`src/rtl/pipeline_hazard_ctrl.sv`:
```
// pipeline_hazard_ctrl
//   Hazard and sequencing controller for the 5-stage OTTER pipeline
//   (IF/ID/EX/MEM/WB). Produces EX operand forwarding selects, the
//   load-use stall, branch/jump flushes, and runs the interrupt-entry
//   sequence that drains the pipe before redirecting the PC to mtvec.
//
// Ports
//   CLK, RESET          clock, asynchronous active-high reset
//   rs1/rs2_addr_ID     ID-stage source indices; use_rs1/2_ID qualify them
//   rd_addr_EX          EX destination; memRead2_EX marks a load in EX
//   redirect_EX         EX instruction changes the PC
//   rd_addr_MEM, regWrite_MEM, rf_wr_sel_MEM   MEM writeback info (3 = ALU)
//   rd_addr_WB, regWrite_WB                    WB writeback info
//   INTR, mie           level interrupt request and CSR enable
//   fwd_a_sel/fwd_b_sel 0 = RF, 1 = alu_result_MEM, 2 = rfIn (WB)
//   pc_stall            hold the PC
//   if_id_stall         IF_ID holds its value
//   if_id_flush         IF_ID loads a NOP
//   id_ex_flush         ID_EX loads a bubble
//   int_taken           one-cycle strobe: save mepc, select mtvec
//   stall_cnt           saturating count of pc_stall cycles
//
// Interrupt FSM
//   state    | meaning
//   ST_IDLE  | normal operation, hazard logic active
//   ST_DRAIN | bubbles inserted while EX/MEM/WB empty out
//   ST_TAKE  | redirect to mtvec, ID instruction becomes mepc

module pipeline_hazard_ctrl #(
    parameter int DRAIN_CYCLES = 3,
    parameter int CNT_W        = 32
) (
    input  logic             CLK,
    input  logic             RESET,
    input  logic [4:0]       rs1_addr_ID,
    input  logic [4:0]       rs2_addr_ID,
    input  logic             use_rs1_ID,
    input  logic             use_rs2_ID,
    input  logic [4:0]       rd_addr_EX,
    input  logic             memRead2_EX,
    input  logic             redirect_EX,
    input  logic [4:0]       rd_addr_MEM,
    input  logic             regWrite_MEM,
    input  logic [1:0]       rf_wr_sel_MEM,
    input  logic [4:0]       rd_addr_WB,
    input  logic             regWrite_WB,
    input  logic             INTR,
    input  logic             mie,
    output logic [1:0]       fwd_a_sel,
    output logic [1:0]       fwd_b_sel,
    output logic             pc_stall,
    output logic             if_id_stall,
    output logic             if_id_flush,
    output logic             id_ex_flush,
    output logic             int_taken,
    output logic [CNT_W-1:0] stall_cnt
);

    localparam int DW = (DRAIN_CYCLES > 1) ? $clog2(DRAIN_CYCLES) : 1;
    localparam logic [DW-1:0] DRAIN_LOAD = DW'(DRAIN_CYCLES - 1);

    typedef enum logic [1:0] {
        ST_IDLE  = 2'd0,
        ST_DRAIN = 2'd1,
        ST_TAKE  = 2'd2
    } state_t;

    state_t           state_q, state_d;
    logic [DW-1:0]    drain_q, drain_d;
    logic [CNT_W-1:0] stall_cnt_q, stall_cnt_d;
    logic [4:0]       rs1_ex_q, rs1_ex_d;
    logic [4:0]       rs2_ex_q, rs2_ex_d;

    logic             load_use;
    logic             pc_stall_c, if_id_stall_c, if_id_flush_c, id_ex_flush_c, int_taken_c;

    // MEM only forwards ALU results; a load still in MEM has no data yet.
    function automatic logic [1:0] fwd_sel(
        input logic [4:0] r,
        input logic       wr_mem,
        input logic [4:0] rd_mem,
        input logic [1:0] sel_mem,
        input logic       wr_wb,
        input logic [4:0] rd_wb
    );
        logic [1:0] s;
        s = 2'd0;
        if (r == 5'd0)
            s = 2'd0;
        else if (wr_mem && (rd_mem == r) && (sel_mem == 2'd3))
            s = 2'd1;
        else if (wr_wb && (rd_wb == r))
            s = 2'd2;
        return s;
    endfunction

    assign load_use = memRead2_EX && (rd_addr_EX != 5'd0) &&
                      ((use_rs1_ID && (rs1_addr_ID == rd_addr_EX)) ||
                       (use_rs2_ID && (rs2_addr_ID == rd_addr_EX)));

    always_comb begin
        state_d       = state_q;
        drain_d       = drain_q;
        pc_stall_c    = 1'b0;
        if_id_stall_c = 1'b0;
        if_id_flush_c = 1'b0;
        id_ex_flush_c = 1'b0;
        int_taken_c   = 1'b0;

        case (state_q)
            ST_IDLE: begin
                // Redirect wins: a stalled ID instruction is on the wrong path.
                if (redirect_EX) begin
                    if_id_flush_c = 1'b1;
                    id_ex_flush_c = 1'b1;
                end else if (load_use) begin
                    pc_stall_c    = 1'b1;
                    if_id_stall_c = 1'b1;
                    id_ex_flush_c = 1'b1;
                end
                if (INTR && mie && !redirect_EX && !load_use) begin
                    state_d = ST_DRAIN;
                    drain_d = DRAIN_LOAD;
                end
            end
            ST_DRAIN: begin
                pc_stall_c    = 1'b1;
                if_id_stall_c = 1'b1;
                id_ex_flush_c = 1'b1;
                if (drain_q == '0)
                    state_d = ST_TAKE;
                else
                    drain_d = drain_q - DW'(1);
            end
            ST_TAKE: begin
                int_taken_c   = 1'b1;
                if_id_flush_c = 1'b1;
                id_ex_flush_c = 1'b1;
                state_d       = ST_IDLE;
            end
            default: begin
                state_d = ST_IDLE;
            end
        endcase
    end

    // EX source tracking mirrors the ID_EX register: bubble on flush, hold on stall.
    always_comb begin
        rs1_ex_d = rs1_addr_ID;
        rs2_ex_d = rs2_addr_ID;
        if (id_ex_flush_c) begin
            rs1_ex_d = 5'd0;
            rs2_ex_d = 5'd0;
        end else if (if_id_stall_c) begin
            rs1_ex_d = rs1_ex_q;
            rs2_ex_d = rs2_ex_q;
        end
    end

    always_comb begin
        stall_cnt_d = stall_cnt_q;
        if (pc_stall_c && (stall_cnt_q != {CNT_W{1'b1}}))
            stall_cnt_d = stall_cnt_q + CNT_W'(1);
    end

    always_ff @(posedge CLK or posedge RESET) begin
        if (RESET) begin
            state_q     <= ST_IDLE;
            drain_q     <= '0;
            stall_cnt_q <= '0;
            rs1_ex_q    <= 5'd0;
            rs2_ex_q    <= 5'd0;
        end else begin
            state_q     <= state_d;
            drain_q     <= drain_d;
            stall_cnt_q <= stall_cnt_d;
            rs1_ex_q    <= rs1_ex_d;
            rs2_ex_q    <= rs2_ex_d;
        end
    end

    assign fwd_a_sel   = fwd_sel(rs1_ex_q, regWrite_MEM, rd_addr_MEM, rf_wr_sel_MEM,
                                 regWrite_WB, rd_addr_WB);
    assign fwd_b_sel   = fwd_sel(rs2_ex_q, regWrite_MEM, rd_addr_MEM, rf_wr_sel_MEM,
                                 regWrite_WB, rd_addr_WB);
    assign pc_stall    = pc_stall_c;
    assign if_id_stall = if_id_stall_c;
    assign if_id_flush = if_id_flush_c;
    assign id_ex_flush = id_ex_flush_c;
    assign int_taken   = int_taken_c;
    assign stall_cnt   = stall_cnt_q;

endmodule

```
`config.mk`:
```
export PLATFORM = asap7
export DESIGN_NAME = pipeline_hazard_ctrl
export DESIGN_NICKNAME = d
export VERILOG_FILES = /design/src/rtl/pipeline_hazard_ctrl.sv
export SDC_FILE = /design/constraint.sdc
export NUM_CORES = 1
export LEC_CHECK = 0
export BUFFER_PORTS_ARGS = -buffer_cell BUFx2_ASAP7_75t_R
export CAP_MARGIN = 20
export CELL_PAD_IN_SITES_DETAIL_PLACEMENT = 2
export CELL_PAD_IN_SITES_GLOBAL_PLACEMENT = 2
export CORE_UTILIZATION = 36
export CORNER = TC
export CTS_CLUSTER_DIAMETER = 30
export DETAILED_ROUTE_END_ITERATION = 8
export PLACE_DENSITY_LB_ADDON = 0.1
export SLEW_MARGIN = 20
export SYNTH_ARGS = -nofsm -noshare
export SYNTH_HDL_FRONTEND = slang
export SYNTH_SLANG_ARGS = --single-unit
```
`constraint.sdc`:
```
# times in ps, capacitances in fF
create_clock -name CLK -period 520 [get_ports CLK]
set_clock_uncertainty 15 [all_clocks]
set_input_delay 26 -clock CLK [delete_from_list [all_inputs] [get_ports CLK]]
set_output_delay 26 -clock CLK [all_outputs]
set_load 5 [all_outputs]
```
==> results of run 1 <==
## state kept, by name, indices dropped and copies added, names as in the netlist
signal     cells
drain_q        2
rs1_ex_q       5
rs2_ex_q       5
stall_cnt     32
state_q        2
## worst max path at each step
stage | endpoint | cells past startpoint | startpoint | slack, ps
floorplan | stall_cnt[27]$_DFFE_PP0P_ | 8 | stall_cnt[2]$_DFFE_PP0P_ | 139
global placement | stall_cnt[27]$_DFFE_PP0P_ | 7 | stall_cnt[2]$_DFFE_PP0P_ | 93
detailed placement | stall_cnt[27]$_DFFE_PP0P_ | 7 | stall_cnt[2]$_DFFE_PP0P_ | 86
CTS | stall_cnt[27]$_DFFE_PP0P_ | 7 | stall_cnt[2]$_DFFE_PP0P_ | 86
global route | stall_cnt[27]$_DFFE_PP0P_ | 7 | stall_cnt[2]$_DFFE_PP0P_ | 69
finish | stall_cnt[27]$_DFFE_PP0P_ | 7 | stall_cnt[2]$_DFFE_PP0P_ | 82
## layout by cell type (no fill, tap or decap), drive strengths merged
master and n:
BUF 111, AND4 4, XOR2 13, XNOR2 37, NOR3 2, AND3 2, AO22 1, OA22 1
AND5 7, OR3 14, NOR2 3, OR5 9, OA21 5, OAI21 7, AO32 1, OR2 3
AO21 5, AOI21 1, TIEHI 46, OA211 1, AO221 2, OR4 15, AND2 21, DFFASRHQN 46
NAND3 1, INV 43, NAND2 6
## layout make-up
class | instances | area share (%)
sequential | 46 | 34.0
timing repair buffer | 103 | 14.8
multi-input combinational | 161 | 37.7
tap | 76 | 4.32
inverter | 43 | 3.69
tie | 46 | 3.92
clock buffer | 8 | 1.59
## per-stage QoR
| stage | std cells | utilization, % | power (mW) | instance area [um2] | hold slack [ps] |
|---|---|---|---|---|---|
| 2_1_floorplan | 305 | - | 0.242 | 41.8 | 17.8 |
| 3_3_place_gp | 451 | 45.3 | 0.265 | 48.7 | 37.7 |
| 3_5_place_dp | 451 | 45.3 | 0.268 | 48.7 | 38.2 |
| 4_1_cts | 483 | 47.7 | 0.328 | 51.3 | 3.80 |
| 5_1_grt | 483 | 47.7 | 0.339 | 51.3 | 2.95 |
| 6_report | 483 | 47.7 | 0.325 | 51.3 | 6.97 |
## per-layer routing
layer / global-route usage, % / wire (um) / up-vias
M1: - / - / 1106
M2: 14.5 / 329 / 1583
M3: 16.2 / 464 / 129
M4: 2.24 / 63 / 51
M5: 2.50 / 45 / 0
M6: 0 / 0 / 0
M7: 0 / 0 / -
## timing repair
action | 4_1_cts | 5_1_grt
hold buffers | 24 | 0
endpoints found under the setup margin | 0 | 0
hold endpoints to repair | 22 | 0
resized for setup | 0 | 0
## cell families (layout without fill, tap and decap cells)
kind of cell / count (synthesis) / in the layout
xor gates and xnor gates: 50 / 50
buffers and inverters: 52 / 154
other: 1 / 46
AOI/OAI and AO/OA: 24 / 24
DFF: 46 / 46
and+or+nand+nor: 87 / 87
## where the power goes
part           total, mW  internal [mW]  switching, mW  leakage, nW
sequential         0.122          0.101         0.0213         7.32
clock             0.0583         0.0261         0.0321        0.955
combinational      0.145         0.0717         0.0731         29.5
total              0.325          0.199          0.127         37.8
## critical path: stages, from the launching register on
cell and delay [ps]:
DFFASRHQNx1 83, OR5x1 76, OR5x1 57, OR4x1 43, NAND3x1 43, BUFx6f 42
OR5x1 35, XNOR2x1 23
==> results.md, run 1 <==
- Yosys warns: 1
- Fraction of the mapped netlist area in adder cells: 0%
- # fillers: 725
- Rel. slew slack: 36.9%
- PnR worst setup slack: 81.5 ps
- WHS Endpoint: rs1_ex_q[2]$_DFF_PP0_
- Top cells by area, synth: DFFASRHQNx1, XNOR2x2, XOR2x2
- H-tree depth: 2
- Vias in the first global route: 3058
- Avg Cell Area, Syn: 0.153 um2
- Die X-Extent: 12.5 um
- CTS Sinks: 46
- LEAKAGE: 37.8 nW
- Hold Crit Class: input pin to flip-flop
- Reg clk slew, reported paths: slightly above 40 ps
- Largest net degree at the start of global routing: 47
- CTS tree: done
- Area grow syn2layout: 28.9%
- Syn Std Cell Area: 39.8 um2
- First-pass GRT wire length: 1450 um
- CTS buffer count: 5
- Final nets: 443
- CP startpoint kind: flip-flop
- GRT Resource Usage Total: about 7.3%
- WS Path Type: flip-flop to flip-flop
- Top Ports: 78
- CP arrival: between 400 and 500 ps
- Post-synthesis compound-gate area fraction: 6.74%
- Via count: 2869
- First-pass DRT Iterations: 3
- Worst r2r dst: stall_cnt[27]$_DFFE_PP0P_
- Worst-margin pin slew: 202 ps
- Starting Density: a little under two fifths
- Die Area: 157 um2
- Skew-Pair Late Insertion Delay: 57 ps
- Fmax: 2280 MHz
- Crit end category: flip-flop
- DR iter-0 viols: between 40 and 50
- Share of cells above drive strength 1: 46.4%
- Pwr Density: 6340 nW/um2
- Setup-failing EPs final: 0
- DRT Wirelength: 902 um
- Hold depth: 4
- Worst R2R Start: stall_cnt[2]$_DFFE_PP0P_
- Area of the multi-input gates: 19.3 um2
- Post-synth top cells: DFFASRHQNx1, INVx1, XNOR2x2, AND2x2, OR4x1
- Seq. cell area: 17.4 um2
- Post-Place Worst Slack: 86.1 ps
- Post-DR wirelength/cell: roughly 1.9 um
- R2r worst-path depth: 7
- Flop-to-flop setup slack: 82 ps
- Synth cell types: 31
- Core box area: 107 um2
- GRT overflow: 0
- Leading area contributor after synthesis: DFFASRHQNx1
- Largest family of logic cells by synthesized area: simple AND/OR/NAND/NOR gates
- Cells after Synth: 260
- Clk root buf: BUFx2
- Post-CTS Setup Inserts: 0
- Max cap viols: 0
- Tcrit/Tclk final: a little over four fifths
- Status: completed
- RSZ-0062 raised after global routing: no
- DRC violations left: 0
- HPWL after DPL: 695 um
- Max-slew violations: 0
- #FFs+latches synth: 46
- Ant. Diodes: 0
- Antenna-violating nets left: 0
- Hold violation total from the final report: 0
- Setup TNS: 0 ps
- Top-count cell post-synth: DFFASRHQNx1
- Vias/cell: just under 6
- FP Rows: 38
- Hold Startpoint: rs1_addr_ID[2]
- Min Tclk post-route: 438 ps
- Top-area cell type share of the netlist area: approximately 44%
- Max clock buf depth: 2
- Seq/Total Area, Yosys: 43.8%
- Synth Flop Type: DFFASRHQNx1
- PortBufs: 77
- CP Max Fanout: 22
- RD Place Congestion: 0.513
- Post-synthesis async set-or-reset flop share: 100%
- XOR/XNOR share of the synthesized area: 20.3%
- Peak supply drop: between 0.0015 and 0.002 V
- Simple-Gate Fraction of Synth Area: 21.5%
- Worst EP required: 547 ps
- Die height: 12.5 um
No activity file was read; power rests on OpenSTA's default activity.
==> inputs of run 2 (changes only) <==
--- a/config.mk
+++ b/config.mk
@@ -5,11 +5,12 @@
 export SDC_FILE = /design/constraint.sdc
 export NUM_CORES = 1
 export LEC_CHECK = 0
+export ABC_AREA = 1
 export BUFFER_PORTS_ARGS = -buffer_cell BUFx2_ASAP7_75t_R
 export CAP_MARGIN = 20
 export CELL_PAD_IN_SITES_DETAIL_PLACEMENT = 2
 export CELL_PAD_IN_SITES_GLOBAL_PLACEMENT = 2
-export CORE_UTILIZATION = 36
+export CORE_UTILIZATION = 34
 export CORNER = TC
 export CTS_CLUSTER_DIAMETER = 30
 export DETAILED_ROUTE_END_ITERATION = 8
==> constraint.sdc (replaced) <==
# times in ps, capacitances in fF
create_clock -name CLK -period 380 [get_ports CLK]
set_clock_uncertainty 15 [all_clocks]
set_input_delay 19 -clock CLK [delete_from_list [all_inputs] [get_ports CLK]]
set_output_delay 19 -clock CLK [all_outputs]
set_load 5 [all_outputs]
==> results.md, run 2 <==
- Clock share of power: 10.1%
- Cells after Synth: 424
- Synth Flop Type: DFFASRHQNx1
- Final nets: approximately 620
- Worst EP required: ~350 ps
- #FFs+latches synth: 46
- Pwr Density: 13100 nW/um2
- RSZ-0062 raised after global routing: no
- Ant. Diodes: 0
- Max clock buf depth: 2
- PortBufs: 77
- Setup-failing EPs final: 0
- Most frequent CP cell: INVx1
- Skew-Pair Late Insertion Delay: ~60 ps
- Starting Density: about a third
- Min Tclk post-route: 361 ps
- GRT overflow: 0
- Reg clk slew, reported paths: 26 ps
- Worst-margin pin slew: 214 ps
- Syn Std Cell Area: ~57 um2
- Via count: 4081
- Commonest non-fill, non-tap cells in the layout: BUFx2, NOR2x1, INVx1, DFFASRHQNx1, TIEHIx1
- First-pass GRT wire length: around 2100 um
- Post-Place Worst Slack: roughly 33 ps
- Yosys warns: 1
- Hold violation total from the final report: 0
- GRT Resource Usage Total: ~7.3%
- CTS buffer count: 5
- Commonest non-fill, non-tap cell in the layout: BUFx2
- Setup TNS: 0 ps
- Crit end category: primary output
- Leading area contributor after synthesis: DFFASRHQNx1
- Fmax: around 2800 MHz
- Top Ports: 78
- Die height: roughly 15 um
- # resized after CTS: 0
- FP Rows: 47
- Synth cell types: 35
- Reg power frac: a little over a quarter
- Power Total: ~920 uW
- DR iter-0 viols: 65
- Avg Cell Area, Syn: 0.135 um2
- CP startpoint kind: flip-flop
- DRC violations left: 0
- Buffers & Inverters on Critical Path: 4
- PnR worst setup slack: between 15 and 20 ps
- Largest register FFs: 32
- H-tree depth: 2
- CP Max Fanout: 12
- Die X-Extent: about 15 um
- Clk root buf: BUFx4
- Tcrit/Tclk final: 94.9%
- CP max stage delay: roughly 65 ps
- P_int: ~470 uW
- Net Switching: 457 uW
- Top-count cell post-synth: NOR2x1
- Post-DR wirelength/cell: 1.93 um
- Post-synthesis async set-or-reset flop share: 100%
- First-pass DRT Iterations: 2
- WS Path Type: flip-flop to primary output
- Max cap viols: 0
- Vias in the first global route: around 4200
- Top cells by area, synth: DFFASRHQNx1, NOR2x1, XOR2x2
- Peak supply drop: 0.00289 V
- Core box area: 164 um2
- Die Area: around 220 um2
- Antenna-violating nets left: 0
- LEAKAGE: 50.6 nW
- RD Place Congestion: between 0.5 and 0.6
- Switch share: 49.4%
- Hold Crit Class: input pin to asynchronous set/reset pin
- Vias/cell: approximately 6.0
- Rel. slew slack: 33.1%
- Post-synth top cells: NOR2x1, INVx1, DFFASRHQNx1, AOI21x1, XOR2x2
- DRT Wirelength: 1310 um
- Cells along the critical path: INVx1, NOR2x1, INVx1, OAI21x1, BUFx6f, BUFx2
- CTS Sinks: 46
- Flop-to-flop setup slack: 30 ps
- Largest net degree at the start of global routing: 47
- Logic pwr share: a little under two thirds
- CTS tree: done
- Max-slew violations: 0
- Non-filler cells, final: 679
- Seq/Total Area, Yosys: just over 30%
- Cells after DPL: 638
- Top-area cell type share of the netlist area: 30.5%
- Share of cells above drive strength 1: 34.4%
- Status: completed
- Slowest CP cell: DFFASRHQNx1
- CP arrival: 327 ps
- HPWL after DPL: 1040 um
- CP top delay family: buffers and inverters
- Area grow syn2layout: 23.1%
[run 2: cell types whose count changed after synthesis, sizes merged, moves of 10 or more]
| cell | delta |
|---|---|
| AND2 | -16 |
| AND3 | +10 |
| AOI21 | +32 |
| INV | +29 |
| NAND2 | +24 |
| NOR2 | +80 |
| NOR3 | +25 |
| OAI21 | +12 |
| OR4 | -12 |
| XNOR2 | -22 |
| XOR2 | +14 |
[run 2: cell type report]
cell class                      instances  area, um2
Clock buffer                            8      0.962
Fill cell                            1150       93.4
Inverter                               72       3.38
Multi-Input combinational cell        292       34.4
Sequential cell                        46       17.4
Tap cell                               94       2.74
Tie cell                               46       2.01
Timing Repair Buffer                  121       9.39
[run 2: power groups by stage]
| stage | clock network (mW) | registers [mW] | logic (mW) |
|---|---|---|---|
| global route | 0.101 | 0.246 | 0.620 |
| floorplan | 0 | 0.242 | 0.499 |
| finish | 0.0931 | 0.242 | 0.589 |
| CTS | 0.0953 | 0.243 | 0.596 |
| global placement | 0 | 0.246 | 0.579 |
| detailed placement | 0 | 0.247 | 0.585 |
[run 2: layer usage]
layer	vias up	global-route usage, %	wire (um)
M7	-	0	0
M6	0	0	0
M5	0	1.84	38
M2	2299	17.1	594
M4	47	2.11	57
M1	1606	-	-
M3	129	14.5	622
[run 2: what timing repair did]
action                                  in CTS  in global routing
hold endpoints to repair                    58                  0
endpoints found under the setup margin       0                  1
hold buffers                                33                  0
setup buffers                                0                  0
[run 2: metrics by stage]
step                hold WS [ps]  instance area [um2]  util (%)
finish                      3.95                 70.4      43.0
global route                6.02                 70.4      43.0
CTS                         4.13                 70.4      43.0
detailed placement          31.3                 67.0      40.9
global placement            31.7                 67.0      40.9
floorplan                   8.66                 59.1         -
[run 2: final timing paths]
check | start | endpoint | cells after the start
setup / recovery | state_q[1]$_DFFE_PP0P_ | pc_stall | 6
hold / removal | RESET | stall_cnt[15]$_DFFE_PP0P_ | 3
setup reg to reg | stall_cnt[0]$_DFFE_PP0P_ | stall_cnt[7]$_DFFE_PP0P_ | 10
hold reg to reg | stall_cnt[31]$_DFFE_PP0P_ | stall_cnt[31]$_DFFE_PP0P_ | 1
max in group asynchronous | RESET | stall_cnt[2]$_DFFE_PP0P_ | 3
min in group CLK | memRead2_EX | stall_cnt[31]$_DFFE_PP0P_ | 5
[run 2: cell families after synthesis]
group	Yosys count	synth area share, %
buffers and inverters	85	9.18
AOI/OAI and AO/OA	64	13.0
DFF	46	30.5
and+or+nand+nor	186	35.4
xor gates and xnor gates	42	11.8
other	1	0.0765
[run 2: worst reg2reg max path, stage delays in order, from the launching register on]
cell	delay, ps
DFFASRHQNx1	82
NOR2x2	29
NAND2x2	23
NOR2x2	19
NAND2x2	19
NOR2x2	23
NAND2x2	24
NOR3x2	32
BUFx10	46
NOR3x1	23
NOR2x1	14
==> inputs of run 3 (changes only) <==
==> constraint.sdc (replaced) <==
# times in ps, capacitances in fF
create_clock -name CLK -period 380 [get_ports CLK]
set_clock_uncertainty 15 [all_clocks]
set_input_delay 38 -clock CLK [delete_from_list [all_inputs] [get_ports CLK]]
set_output_delay 38 -clock CLK [all_outputs]
set_load 5 [all_outputs]
==> results.md, run 3 (same netlist as run 2, synthesis figures left out) <==
- Status: completed
- First-pass DRT Iterations: 2
- Non-filler cells, final: 665
- GRT Resource Usage Total: 7.31%
- Vias in the first global route: 4169
- Die height: 15.0 um
- CP Max Fanout: 10
- Cells after DPL: 641
- Max-slew violations: 0
- Rel. slew slack: between 30% and 40%
- LEAKAGE: 49.0 nW
- Setup TNS: 0 ps
- Peak supply drop: between 0.002 and 0.003 V
- Worst EP required: between 400 and 500 ps
- CP top delay family: simple AND/OR/NAND/NOR gates
- RSZ-0062 raised after global routing: no
- Final nets: 607
- RD Place Congestion: roughly 0.54
- DRT Wirelength: 1300 um
- Clk root buf: BUFx4
- DRC violations left: 0
- Post-CTS Hold Buffers: 14
- Commonest non-fill, non-tap cells in the layout: BUFx2, NOR2x1, INVx1, DFFASRHQNx1, TIEHIx1
- Die Area: 224 um2
- Hold violation total from the final report: 0
- CTS Sinks: 46
- PortBufs: 77
- Fmax: 2840 MHz
- Max cap viols: 0
- Max clock buf depth: 2
- HPWL after DPL: 1070 um
- CTS tree: done
- Crit end category: flip-flop
- Antenna-violating nets left: 0
- Min Tclk post-route: 352 ps
- Hold Crit Class: input pin to flip-flop
- FP Rows: 47
- Share of cells above drive strength 1: 32.7%
- Vias/cell: 6.03
- Buffers & Inverters on Critical Path: 1
- Starting Density: 34.9%
- CTS buffer count: 5
- CP max stage delay: 82 ps
- Post-DR wirelength/cell: roughly 2 um
- Skew-Pair Late Insertion Delay: 61 ps
- CP arrival: 391 ps
- CP startpoint kind: flip-flop
- Worst-margin pin slew: 211 ps
- # resized after CTS: 0
- Tcrit/Tclk final: 92.6%
- Top Ports: 78
- Post-CTS Setup Inserts: 0
- M3 Wirelength: 629 um
- GRT overflow: 0
- Reg clk slew, reported paths: 28 ps
- Largest net degree at the start of global routing: 47
- First-pass GRT wire length: 2090 um
- Slowest CP cell: DFFASRHQNx1
- Via count: 4010
- Ant. Diodes: 0
- M4 routed WL: 59 um
- Cells along the critical path: NOR2x2, NAND2x2, NOR2x2, NAND2x2, NOR2x2, NAND2x2, NOR3x2, BUFx3, NOR3x1, NOR2x1
- H-tree depth: 2
- DR iter-0 viols: 62
- M2 WL: 572 um
- Setup-failing EPs final: 0
- Core box area: 164 um2
- Die X-Extent: 15.0 um
- Largest register FFs: 32
- # fillers: 1051
- Commonest non-fill, non-tap cell in the layout: BUFx2
- WS Path Type: flip-flop to flip-flop
- Area grow syn2layout: 20.7%
- Pwr Density: around 13000 nW/um2
## run 3: cell types whose count changed in the layout (fill, tap and decap cells not counted)
cell    previous run  this run
BUFx10             2         0
BUFx2            111        93
BUFx3              5        11
BUFx6f             5         3
INVx3              0         2
## run 3: area by class of cell
class,instances,area (um2),share of cell area (%)
clock inverter,2,0.146,0.211
tap,94,2.74,3.97
clock buffer,6,0.685,0.993
timing repair buffer,107,8.18,11.9
multi-input combinational,292,34.4,49.9
tie,46,2.01,2.92
sequential,46,17.4,25.3
inverter,72,3.38,4.90
## run 3: routing by layer
metal / part of all wire, % / track usage, % / up-vias
M6: 0 / 0 / 0
M3: 48 / 14.5 / 132
M4: 4.5 / 2.10 / 46
M2: 44 / 16.9 / 2257
M5: 3.1 / 2.05 / 0
M7: 0 / 0 / -
M1: - / - / 1575
## run 3: power by group
group	internal (mW)	switching, mW	total (mW)
registers	0.192	0.0505	0.242
logic	0.225	0.358	0.583
clock network	0.0349	0.0493	0.0842
## run 3: metrics by stage
step / instance area (um2) / hold slack (ps) / power (mW) / setup WS [ps] / util (%)
2_1_floorplan: 59.1 / 27.7 / 0.741 / 56.7 / -
3_3_place_gp: 67.0 / 46.0 / 0.825 / 42.0 / 40.9
3_5_place_dp: 67.0 / 48.1 / 0.832 / 32.6 / 40.9
4_1_cts: 68.9 / 0.0638 / 0.919 / 22.1 / 42.1
5_1_grt: 69.0 / 0.148 / 0.952 / 8.29 / 42.1
6_report: 69.0 / 1.96 / 0.909 / 28.0 / 42.1
## run 3: final timing paths
check                                     startpoint  slack (ps)  depth (start not counted)                         to
hold reg to reg            stall_cnt[31]$_DFFE_PP0P_          46                          1  stall_cnt[31]$_DFFE_PP0P_
max in group asynchronous                      RESET         300                          2   stall_cnt[9]$_DFFE_PP0P_
setup / recovery            stall_cnt[0]$_DFFE_PP0P_          28                         10  stall_cnt[12]$_DFFE_PP0P_
min in group asynchronous                      RESET           6                          2  stall_cnt[16]$_DFFE_PP0P_
hold / removal                                   mie           2                          4     drain_q[1]$_DFFE_PP0P_
setup reg to reg            stall_cnt[0]$_DFFE_PP0P_          28                         10  stall_cnt[12]$_DFFE_PP0P_
## run 3: worst reg2reg max path, stage delays in order, from the launching register on
cell and delay [ps]:
DFFASRHQNx1 82, NOR2x2 29, NAND2x2 23, NOR2x2 19, NAND2x2 19, NOR2x2 23, NAND2x2 24, NOR3x2 36
BUFx3 43, NOR3x1 19, NOR2x1 14
